`src/rtl/sr_latch_controller.sv`:
```
// Round-robin sequencer for a gated SR latch: two requesters, programmable
// setup/enable/hold phases, and a post-operation readback check with sticky error.
module sr_latch_controller #(
    parameter int unsigned SETUP_CYC = 2,
    parameter int unsigned PULSE_CYC = 4,
    parameter int unsigned HOLD_CYC  = 2
) (
    input  logic       clk,
    input  logic       rst_n,
    input  logic [1:0] req,
    input  logic [1:0] op,
    output logic [1:0] ack,
    output logic       busy,
    output logic       S,
    output logic       R,
    output logic       E,
    input  logic       Q,
    input  logic       Q_not,
    output logic       err,
    output logic       err_src,
    input  logic       clr_err
);

    typedef enum logic [2:0] {
        ST_IDLE  = 3'd0,
        ST_SETUP = 3'd1,
        ST_PULSE = 3'd2,
        ST_HOLD  = 3'd3,
        ST_CHECK = 3'd4
    } state_t;

    // Counters load length-1 so a phase of N cycles ends when the count reaches zero.
    localparam logic [7:0] SETUP_LD = 8'(SETUP_CYC - 32'd1);
    localparam logic [7:0] PULSE_LD = 8'(PULSE_CYC - 32'd1);
    localparam logic [7:0] HOLD_LD  = 8'(HOLD_CYC - 32'd1);

    state_t     state_q, state_d;
    logic [7:0] cnt_q, cnt_d;
    logic       grant_q, grant_d;
    logic       exp_q, exp_d;
    logic       last_q, last_d;
    logic       err_q, err_d;
    logic       err_src_q, err_src_d;
    logic       s_q, s_d;
    logic       r_q, r_d;
    logic       e_q, e_d;
    logic       busy_q, busy_d;
    logic [1:0] ack_q, ack_d;
    logic       gsel_s;
    logic       chk_fail_s;

    // Next-state, arbitration and readback-check logic.
    always_comb begin
        state_d    = state_q;
        cnt_d      = cnt_q;
        grant_d    = grant_q;
        exp_d      = exp_q;
        last_d     = last_q;
        gsel_s     = 1'b0;
        chk_fail_s = 1'b0;
        if (clr_err) begin
            err_d     = 1'b0;
            err_src_d = 1'b0;
        end else begin
            err_d     = err_q;
            err_src_d = err_src_q;
        end

        case (state_q)
            ST_IDLE: begin
                if (req != 2'b00) begin
                    case (req)
                        2'b01:   gsel_s = 1'b0;
                        2'b10:   gsel_s = 1'b1;
                        default: gsel_s = ~last_q;
                    endcase
                    state_d = ST_SETUP;
                    cnt_d   = SETUP_LD;
                    grant_d = gsel_s;
                    exp_d   = op[gsel_s];
                    last_d  = gsel_s;
                end else begin
                    state_d = ST_IDLE;
                end
            end
            ST_SETUP: begin
                if (cnt_q == 8'd0) begin
                    state_d = ST_PULSE;
                    cnt_d   = PULSE_LD;
                end else begin
                    cnt_d = cnt_q - 8'd1;
                end
            end
            ST_PULSE: begin
                if (cnt_q == 8'd0) begin
                    state_d = ST_HOLD;
                    cnt_d   = HOLD_LD;
                end else begin
                    cnt_d = cnt_q - 8'd1;
                end
            end
            ST_HOLD: begin
                if (cnt_q == 8'd0) begin
                    state_d    = ST_CHECK;
                    cnt_d      = 8'd0;
                    // The latch output is sampled exactly once, on the CHECK-entry edge.
                    chk_fail_s = (Q != exp_q) || (Q == Q_not);
                    if (chk_fail_s) begin
                        err_d = 1'b1;
                        if (!err_q || clr_err) begin
                            err_src_d = grant_q;
                        end else begin
                            err_src_d = err_src_q;
                        end
                    end else begin
                        chk_fail_s = 1'b0;
                    end
                end else begin
                    cnt_d = cnt_q - 8'd1;
                end
            end
            ST_CHECK: begin
                state_d = ST_IDLE;
                cnt_d   = 8'd0;
            end
            default: begin
                state_d = ST_IDLE;
                cnt_d   = 8'd0;
            end
        endcase
    end

    // Output decode from the upcoming state so every latch drive is registered.
    always_comb begin
        s_d    = 1'b0;
        r_d    = 1'b0;
        e_d    = 1'b0;
        ack_d  = 2'b00;
        busy_d = (state_d != ST_IDLE);
        case (state_d)
            ST_SETUP, ST_HOLD: begin
                s_d = exp_d;
                r_d = ~exp_d;
            end
            ST_PULSE: begin
                s_d = exp_d;
                r_d = ~exp_d;
                e_d = 1'b1;
            end
            ST_CHECK: begin
                ack_d = grant_d ? 2'b10 : 2'b01;
            end
            default: begin
                ack_d = 2'b00;
            end
        endcase
    end

    // State and output registers; reset drops E immediately and aborts any operation.
    always_ff @(posedge clk or negedge rst_n) begin
        if (!rst_n) begin
            state_q   <= ST_IDLE;
            cnt_q     <= 8'd0;
            grant_q   <= 1'b0;
            exp_q     <= 1'b0;
            last_q    <= 1'b1;
            err_q     <= 1'b0;
            err_src_q <= 1'b0;
            s_q       <= 1'b0;
            r_q       <= 1'b0;
            e_q       <= 1'b0;
            busy_q    <= 1'b0;
            ack_q     <= 2'b00;
        end else begin
            state_q   <= state_d;
            cnt_q     <= cnt_d;
            grant_q   <= grant_d;
            exp_q     <= exp_d;
            last_q    <= last_d;
            err_q     <= err_d;
            err_src_q <= err_src_d;
            s_q       <= s_d;
            r_q       <= r_d;
            e_q       <= e_d;
            busy_q    <= busy_d;
            ack_q     <= ack_d;
        end
    end

    assign S       = s_q;
    assign R       = r_q;
    assign E       = e_q;
    assign ack     = ack_q;
    assign busy    = busy_q;
    assign err     = err_q;
    assign err_src = err_src_q;

endmodule

```
`config.mk`:
```
export PLATFORM = ihp-sg13g2
export DESIGN_NAME = sr_latch_controller
export DESIGN_NICKNAME = d
export VERILOG_FILES = /design/src/rtl/sr_latch_controller.sv
export SDC_FILE = /design/constraint.sdc
export NUM_CORES = 1
export LEC_CHECK = 0
export ABC_AREA = 1
export CORE_MARGIN = 25
export CORE_UTILIZATION = 35
export CTS_CLUSTER_SIZE = 8
export DETAILED_ROUTE_END_ITERATION = 7
export DONT_BUFFER_PORTS = 1
export GPL_TIMING_DRIVEN = 0
export PLACE_DENSITY = 0.53
export SYNTH_ARGS = -nofsm -noshare
export SYNTH_HDL_FRONTEND = slang
export SYNTH_SLANG_ARGS = --single-unit
```
`constraint.sdc`:
```
create_clock -name clk -period 1.6 [get_ports clk]
set_input_delay 0.24 -clock clk [delete_from_list [all_inputs] [get_ports clk]]
set_output_delay 0.24 -clock clk [all_outputs]
set_load 0.01 [all_outputs]
```
==> run summary, run 1 <==
Outcome -> finished, final reports clean
CP Launch Point -> state_q[0]
Pre-antenna DRT Iters -> 4
Max reg flops -> 8
Largest net degree at the start of global routing -> 23
Vias per cell -> 5.93
Worst slew margin -> 89.3%
Max-fanout violation count -> 0
Ports -> 17
Die Span X -> 124 um
RSZ-0062 raised after global routing -> false
Layout cell share with drive strength beyond 1 -> 12.4%
Area delta synth->final -> 4.77%
Final routed DRC violation total -> 0
Final cell count without fillers -> 129
YS warnings -> 1
Die Y-Extent -> 124 um
Post-CTS Setup Inserts -> 0
Sequential area share after synthesis -> 56.7%
# hold bufs at CTS -> 0
Top cell type's share of synthesized area -> 56.7%
Final core occ -> 38.0%
Longest Clk Path Bufs -> 2
Power Dens Cells -> 502 mW/mm^2
Hpwl dp -> 2180 um
N_taps -> 0
First-pass GRT wire length -> 4910 um
GRT overflow -> 0
Crit path DAT -> 1.24 ns
Placed insts -> 122
Antenna diodes -> 0
Most frequent CP cell -> nand2_1
Worst-path fanout max -> 8
Setup TNS -> 0 ns
Max-Cap Viols -> 0
Synthesized area -> 0.00190 mm^2
Worst-Skew Late Latency -> 0.19 ns
Synth Instances -> 121
F_max -> 848 MHz
GP Congestion -> 0.475
H-tree depth -> 2
CP max stage cell -> nor3_2
Crit start category -> register
Reg-to-Reg Start -> state_q[0]
CP endpoint kind -> register
Slew @ Worst Pin -> 0.268 ns
Final hold violation count -> 0
Clock tree from TritonCTS -> built
Seq cells post-synth -> 22
Ys flop type -> dfrbpq_1
Post-CTS Resized -> 0
Tmin final -> 1.18 ns
IO Port Bufs -> 0
Clock Skews -> 0.00124 ns
Largest Register -> cnt_q
Final worst-path cycle share -> 73.7%
Buf/Inv on CP -> 3
Detailed Route Iter0 Violations -> 60
Synthesized Nets -> 130
Starting Density -> 36.3%
CORE AREA -> 0.00524 mm^2
Worst min path class -> in2async
CTS clk-pin slew, worst paths -> 0.04 ns
Vias in the first global route -> 793
Max Slew Vio Count -> 0
CTS root buf -> buf_4
Routed WL per cell -> 22.6 um
DR vias -> 765
P_leak -> 209 nW
Die ar. -> 0.0153 mm^2
Syn_area_per_cell -> 15.7 um^2
Yosys cell types -> 19
Num CTS Buffers -> 5
Crit path required time -> 1.66 ns
Setup Viol. Count Final -> 0
Cells along the critical path -> inv_1 -> nand3b_1 -> nor3_2 -> inv_2 -> buf_1 -> nand2_1 -> nand2_1 -> a22oi_1
Initial antenna violation count -> 0
Kind of critical path -> reg2reg
CP max stage delay -> 0.24 ns
CTS sink cnt -> 22
Post-route ant nets -> 0
WL final -> 2910 um
Gr usage total -> 2.88%
Max IR drop VDD -> 2.59 mV
Site Rows -> 19
Final nets -> 138
Cell taking the most area after synthesis -> dfrbpq_1
Synth area leaders -> dfrbpq_1 57%, inv_1 5.7%, o21ai_1 5.2%
Family with the most delay on the worst path -> simple AND/OR/NAND/NOR gates
path summary, 6_finish.rpt:
check	end	slack, ns	cells after the start
worst min-delay path	cnt_q[5]	0.15	0
worst max-delay path	cnt_q[2]	0.42	8
worst max register to register	cnt_q[2]	0.42	8
worst min register to register	cnt_q[7]	0.28	2
min in group clk	err_src	0.19	3
max in group asynchronous	R	1.43	0
logic make-up (layout without fill, tap and decap cells):
logic type	Yosys count	after routing	share of synthesized area (%)
DFF	22	22	56.7
and+or+nand+nor	53	53	24.8
AOI/OAI and AO/OA	25	25	12.4
buffers and inverters	21	29	6.11
per-layer routing:
metal / track usage [%] / wire length (um) / up-vias
Metal1: - / - / 421
Metal2: 6.79 / 1520 / 331
Metal3: 4.94 / 1360 / 13
Metal4: 0 / 28 / 0
Metal5: 0 / 0 / -
per-stage QoR:
| stage | hold WS [ns] | setup slack, ns | area, um^2 | total power [mW] |
|---|---|---|---|---|
| 3_3_place_gp | 0.273 | 0.447 | 1900 | 0.770 |
| 2_1_floorplan | 0.256 | 0.612 | 1900 | 0.767 |
| 3_5_place_dp | 0.269 | 0.439 | 1910 | 0.770 |
| 6_report | 0.148 | 0.420 | 1990 | 1.00 |
| 4_1_cts | 0.151 | 0.423 | 1990 | 1.01 |
| 5_1_grt | 0.143 | 0.259 | 1990 | 1.03 |
where the power goes:
group	internal (mW)	switching, mW	total, mW
Sequential	0.743	0.00342	0.747
Combinational	0.00738	0.00751	0.0149
Clock	0.119	0.120	0.239
synthesized netlist by cell type, types with 2 or more instances:
library cell,instances
inv_1,20
a22oi_1,3
nand2b_1,3
nor3_1,4
nor3_2,2
nor2b_1,5
a21oi_1,10
nand2_2,5
nand3_1,4
o21ai_1,11
nor2_1,12
dfrbpq_1,22
nand2_1,13
nor2b_2,2
cell type report:
type	count	area (um^2)
timing repair buffer	1	7.26
sequential	22	1080
clock buffer	5	72.6
clock inverter	2	10.9
multi-input combinational	78	708
inverter	21	116
fill	337	3250
cells in the final DEF (no fill, tap or decap), types with 2 or more instances in the layout:
master    synthesis  layout
nor3_1            4       4
a21oi_1          10      10
nand3_1           4       4
nor2b_2           2       2
inv_1            20      22
nand2_1          13      13
nand2b_1          3       3
buf_4             0       5
dfrbpq_1         22      22
nor2_1           12      12
nand2_2           5       5
o21ai_1          11      11
nor2b_1           5       5
nor3_2            2       2
a22oi_1           3       3
Note: power is estimated with default switching activity, not from simulation.
==> run 2: changes to the inputs <==
==> constraint.sdc (replaced) <==
create_clock -name clk -period 1.15 [get_ports clk]
set_input_delay 0.1725 -clock clk [delete_from_list [all_inputs] [get_ports clk]]
set_output_delay 0.1725 -clock clk [all_outputs]
set_load 0.01 [all_outputs]
==> run 2 against run 1 <==
  * Register-to-register slack lost 0.32 ns
  * Hold slack worse by 0.067 ns
  * Combinational power is 44% higher
  * Wire length rose by 2.2%
  * Clock skew is essentially flat
  * Highest routed layer unchanged
==> run summary, run 2 (synthesis results as in run 1) <==
Outcome -> finished, final reports clean
Site Rows -> 19
CORE AREA -> 0.00524 mm^2
Largest Register -> cnt_q
Area delta synth->final -> 7.92%
DR vias -> 774
Final hold violation count -> 0
Worst slew margin -> 91.9%
Crit path required time -> 1.22 ns
First-pass GRT wire length -> 4930 um
Setup Viol. Count Final -> 0
Final cell count without fillers -> 135
Pre-CTS worst setup slack -> -0.0108 ns
Final instance area -> 0.00205 mm^2
Final core occ -> 39.2%
Starting Density -> 36.3%
Power Dens Cells -> 679 mW/mm^2
Reg area -> 0.00108 mm^2
F_max -> 955 MHz
Power Total -> 1.39 mW
Clock Skews -> 0.00143 ns
Vias in the first global route -> 795
Most frequent CP cell -> nand2_2
Max-Cap Viols -> 0
Kind of critical path -> reg2reg
Longest Clk Path Bufs -> 2
Max IR drop VDD -> 3.88 mV
Worst-Skew Late Latency -> 0.19 ns
Family with the most delay on the worst path -> simple AND/OR/NAND/NOR gates
Hpwl dp -> 2180 um
CTS clk-pin slew, worst paths -> 0.04 ns
Slew @ Worst Pin -> 0.203 ns
Die ar. -> 0.0153 mm^2
Worst-path fanout max -> 6
Fill count -> 335
Worst min path class -> in2async
Placed insts -> 122
Buf/Inv on CP -> 0
H-tree depth -> 2
# hold bufs at CTS -> 0
Multi-input gate area -> 713 um^2
Vias per cell -> 5.73
Routed WL per cell -> 22.0 um
Max Slew Vio Count -> 0
Final worst-path cycle share -> 91.0%
CTS root buf -> buf_4
WL final -> 2970 um
Clock tree from TritonCTS -> built
Final nets -> 144
Layout cell share with drive strength beyond 1 -> 14.8%
Max-fanout violation count -> 0
IO Port Bufs -> 0
R2R depth -> 8
N_taps -> 0
CP max stage delay -> 0.20 ns
Final routed DRC violation total -> 0
Die Y-Extent -> 124 um
Pre-antenna DRT Iters -> 4
Antenna diodes -> 0
CP endpoint kind -> register
Die Span X -> 124 um
Post-route ant nets -> 0
Most frequent cells in the layout -> 21 x dfrbpq_1, 21 x inv_1, 13 x nand2_1, 12 x nor2_1, 11 x o21ai_1
Crit path DAT -> 1.12 ns
GP Congestion -> 0.475
Area post-placement -> 0.00191 mm^2
P_leak -> 207 nW
Detailed Route Iter0 Violations -> 44
Crit start category -> register
Num CTS Buffers -> 5
Ports -> 17
CTS sink cnt -> 22
Max reg flops -> 8
Tmin final -> 1.05 ns
Gr usage total -> 2.90%
Final setup margin -> 0.103 ns
CP max stage cell -> dfrbpq_2
Instance count on the critical path -> 8
Largest net degree at the start of global routing -> 23
Initial antenna violation count -> 0
GRT overflow -> 0
Cells along the critical path -> nor2_2 -> nand2_2 -> nor3_2 -> nand2_2 -> nand2_2 -> nand3_1 -> nor2b_2 -> nand2_2
-- run 2: metal layers --
| layer | part of all wire, % | up-vias | wire [um] | GRT usage [%] |
|---|---|---|---|---|
| Metal5 | 0 | - | 0 | 0 |
| Metal4 | 1.0 | 0 | 31 | 0 |
| Metal3 | 46 | 11 | 1370 | 4.99 |
| Metal2 | 53 | 330 | 1570 | 6.82 |
| Metal1 | - | 433 | - | - |
-- run 2: path summary, 6_finish.rpt --
path	start	slack (ns)	end
worst max-delay path	cnt_q[0]	0.10	busy
worst min-delay path	rst_n	0.08	cnt_q[4]
worst max register to register	cnt_q[0]	0.10	busy
worst min register to register	cnt_q[7]	0.28	cnt_q[7]
max in group asynchronous	rst_n	1.05	R
min in group clk	clr_err	0.12	err_src
-- run 2: cell type report --
type,instances,share of cell area (%)
Sequential cell,22,52.6
Multi-Input combinational cell,78,34.7
Clock buffer,5,3.54
Timing Repair Buffer,7,2.83
Clock inverter,2,0.531
Inverter,21,5.75
-- run 2: where the power goes --
part,switching (mW),internal [mW]
sequential,0.00475,1.03
clock,0.167,0.165
combinational,0.0111,0.0103
total,0.183,1.21
-- run 2: per-stage QoR --
stage / hold WS (ns) / setup TNS (ns)
6_report: 0.0807 / 0
5_1_grt: 0.0751 / -0.00358
4_1_cts: 0.0837 / 0
3_5_place_dp: 0.269 / -0.0192
3_3_place_gp: 0.273 / -0.00286
2_1_floorplan: 0.256 / 0
-- run 2: what timing repair did --
action	4_1_cts	5_1_grt
setup endpoints to repair	6	13
cloned	0	0
setup buffers	2	4
gates resized for setup	1	4
pin swaps	3	5
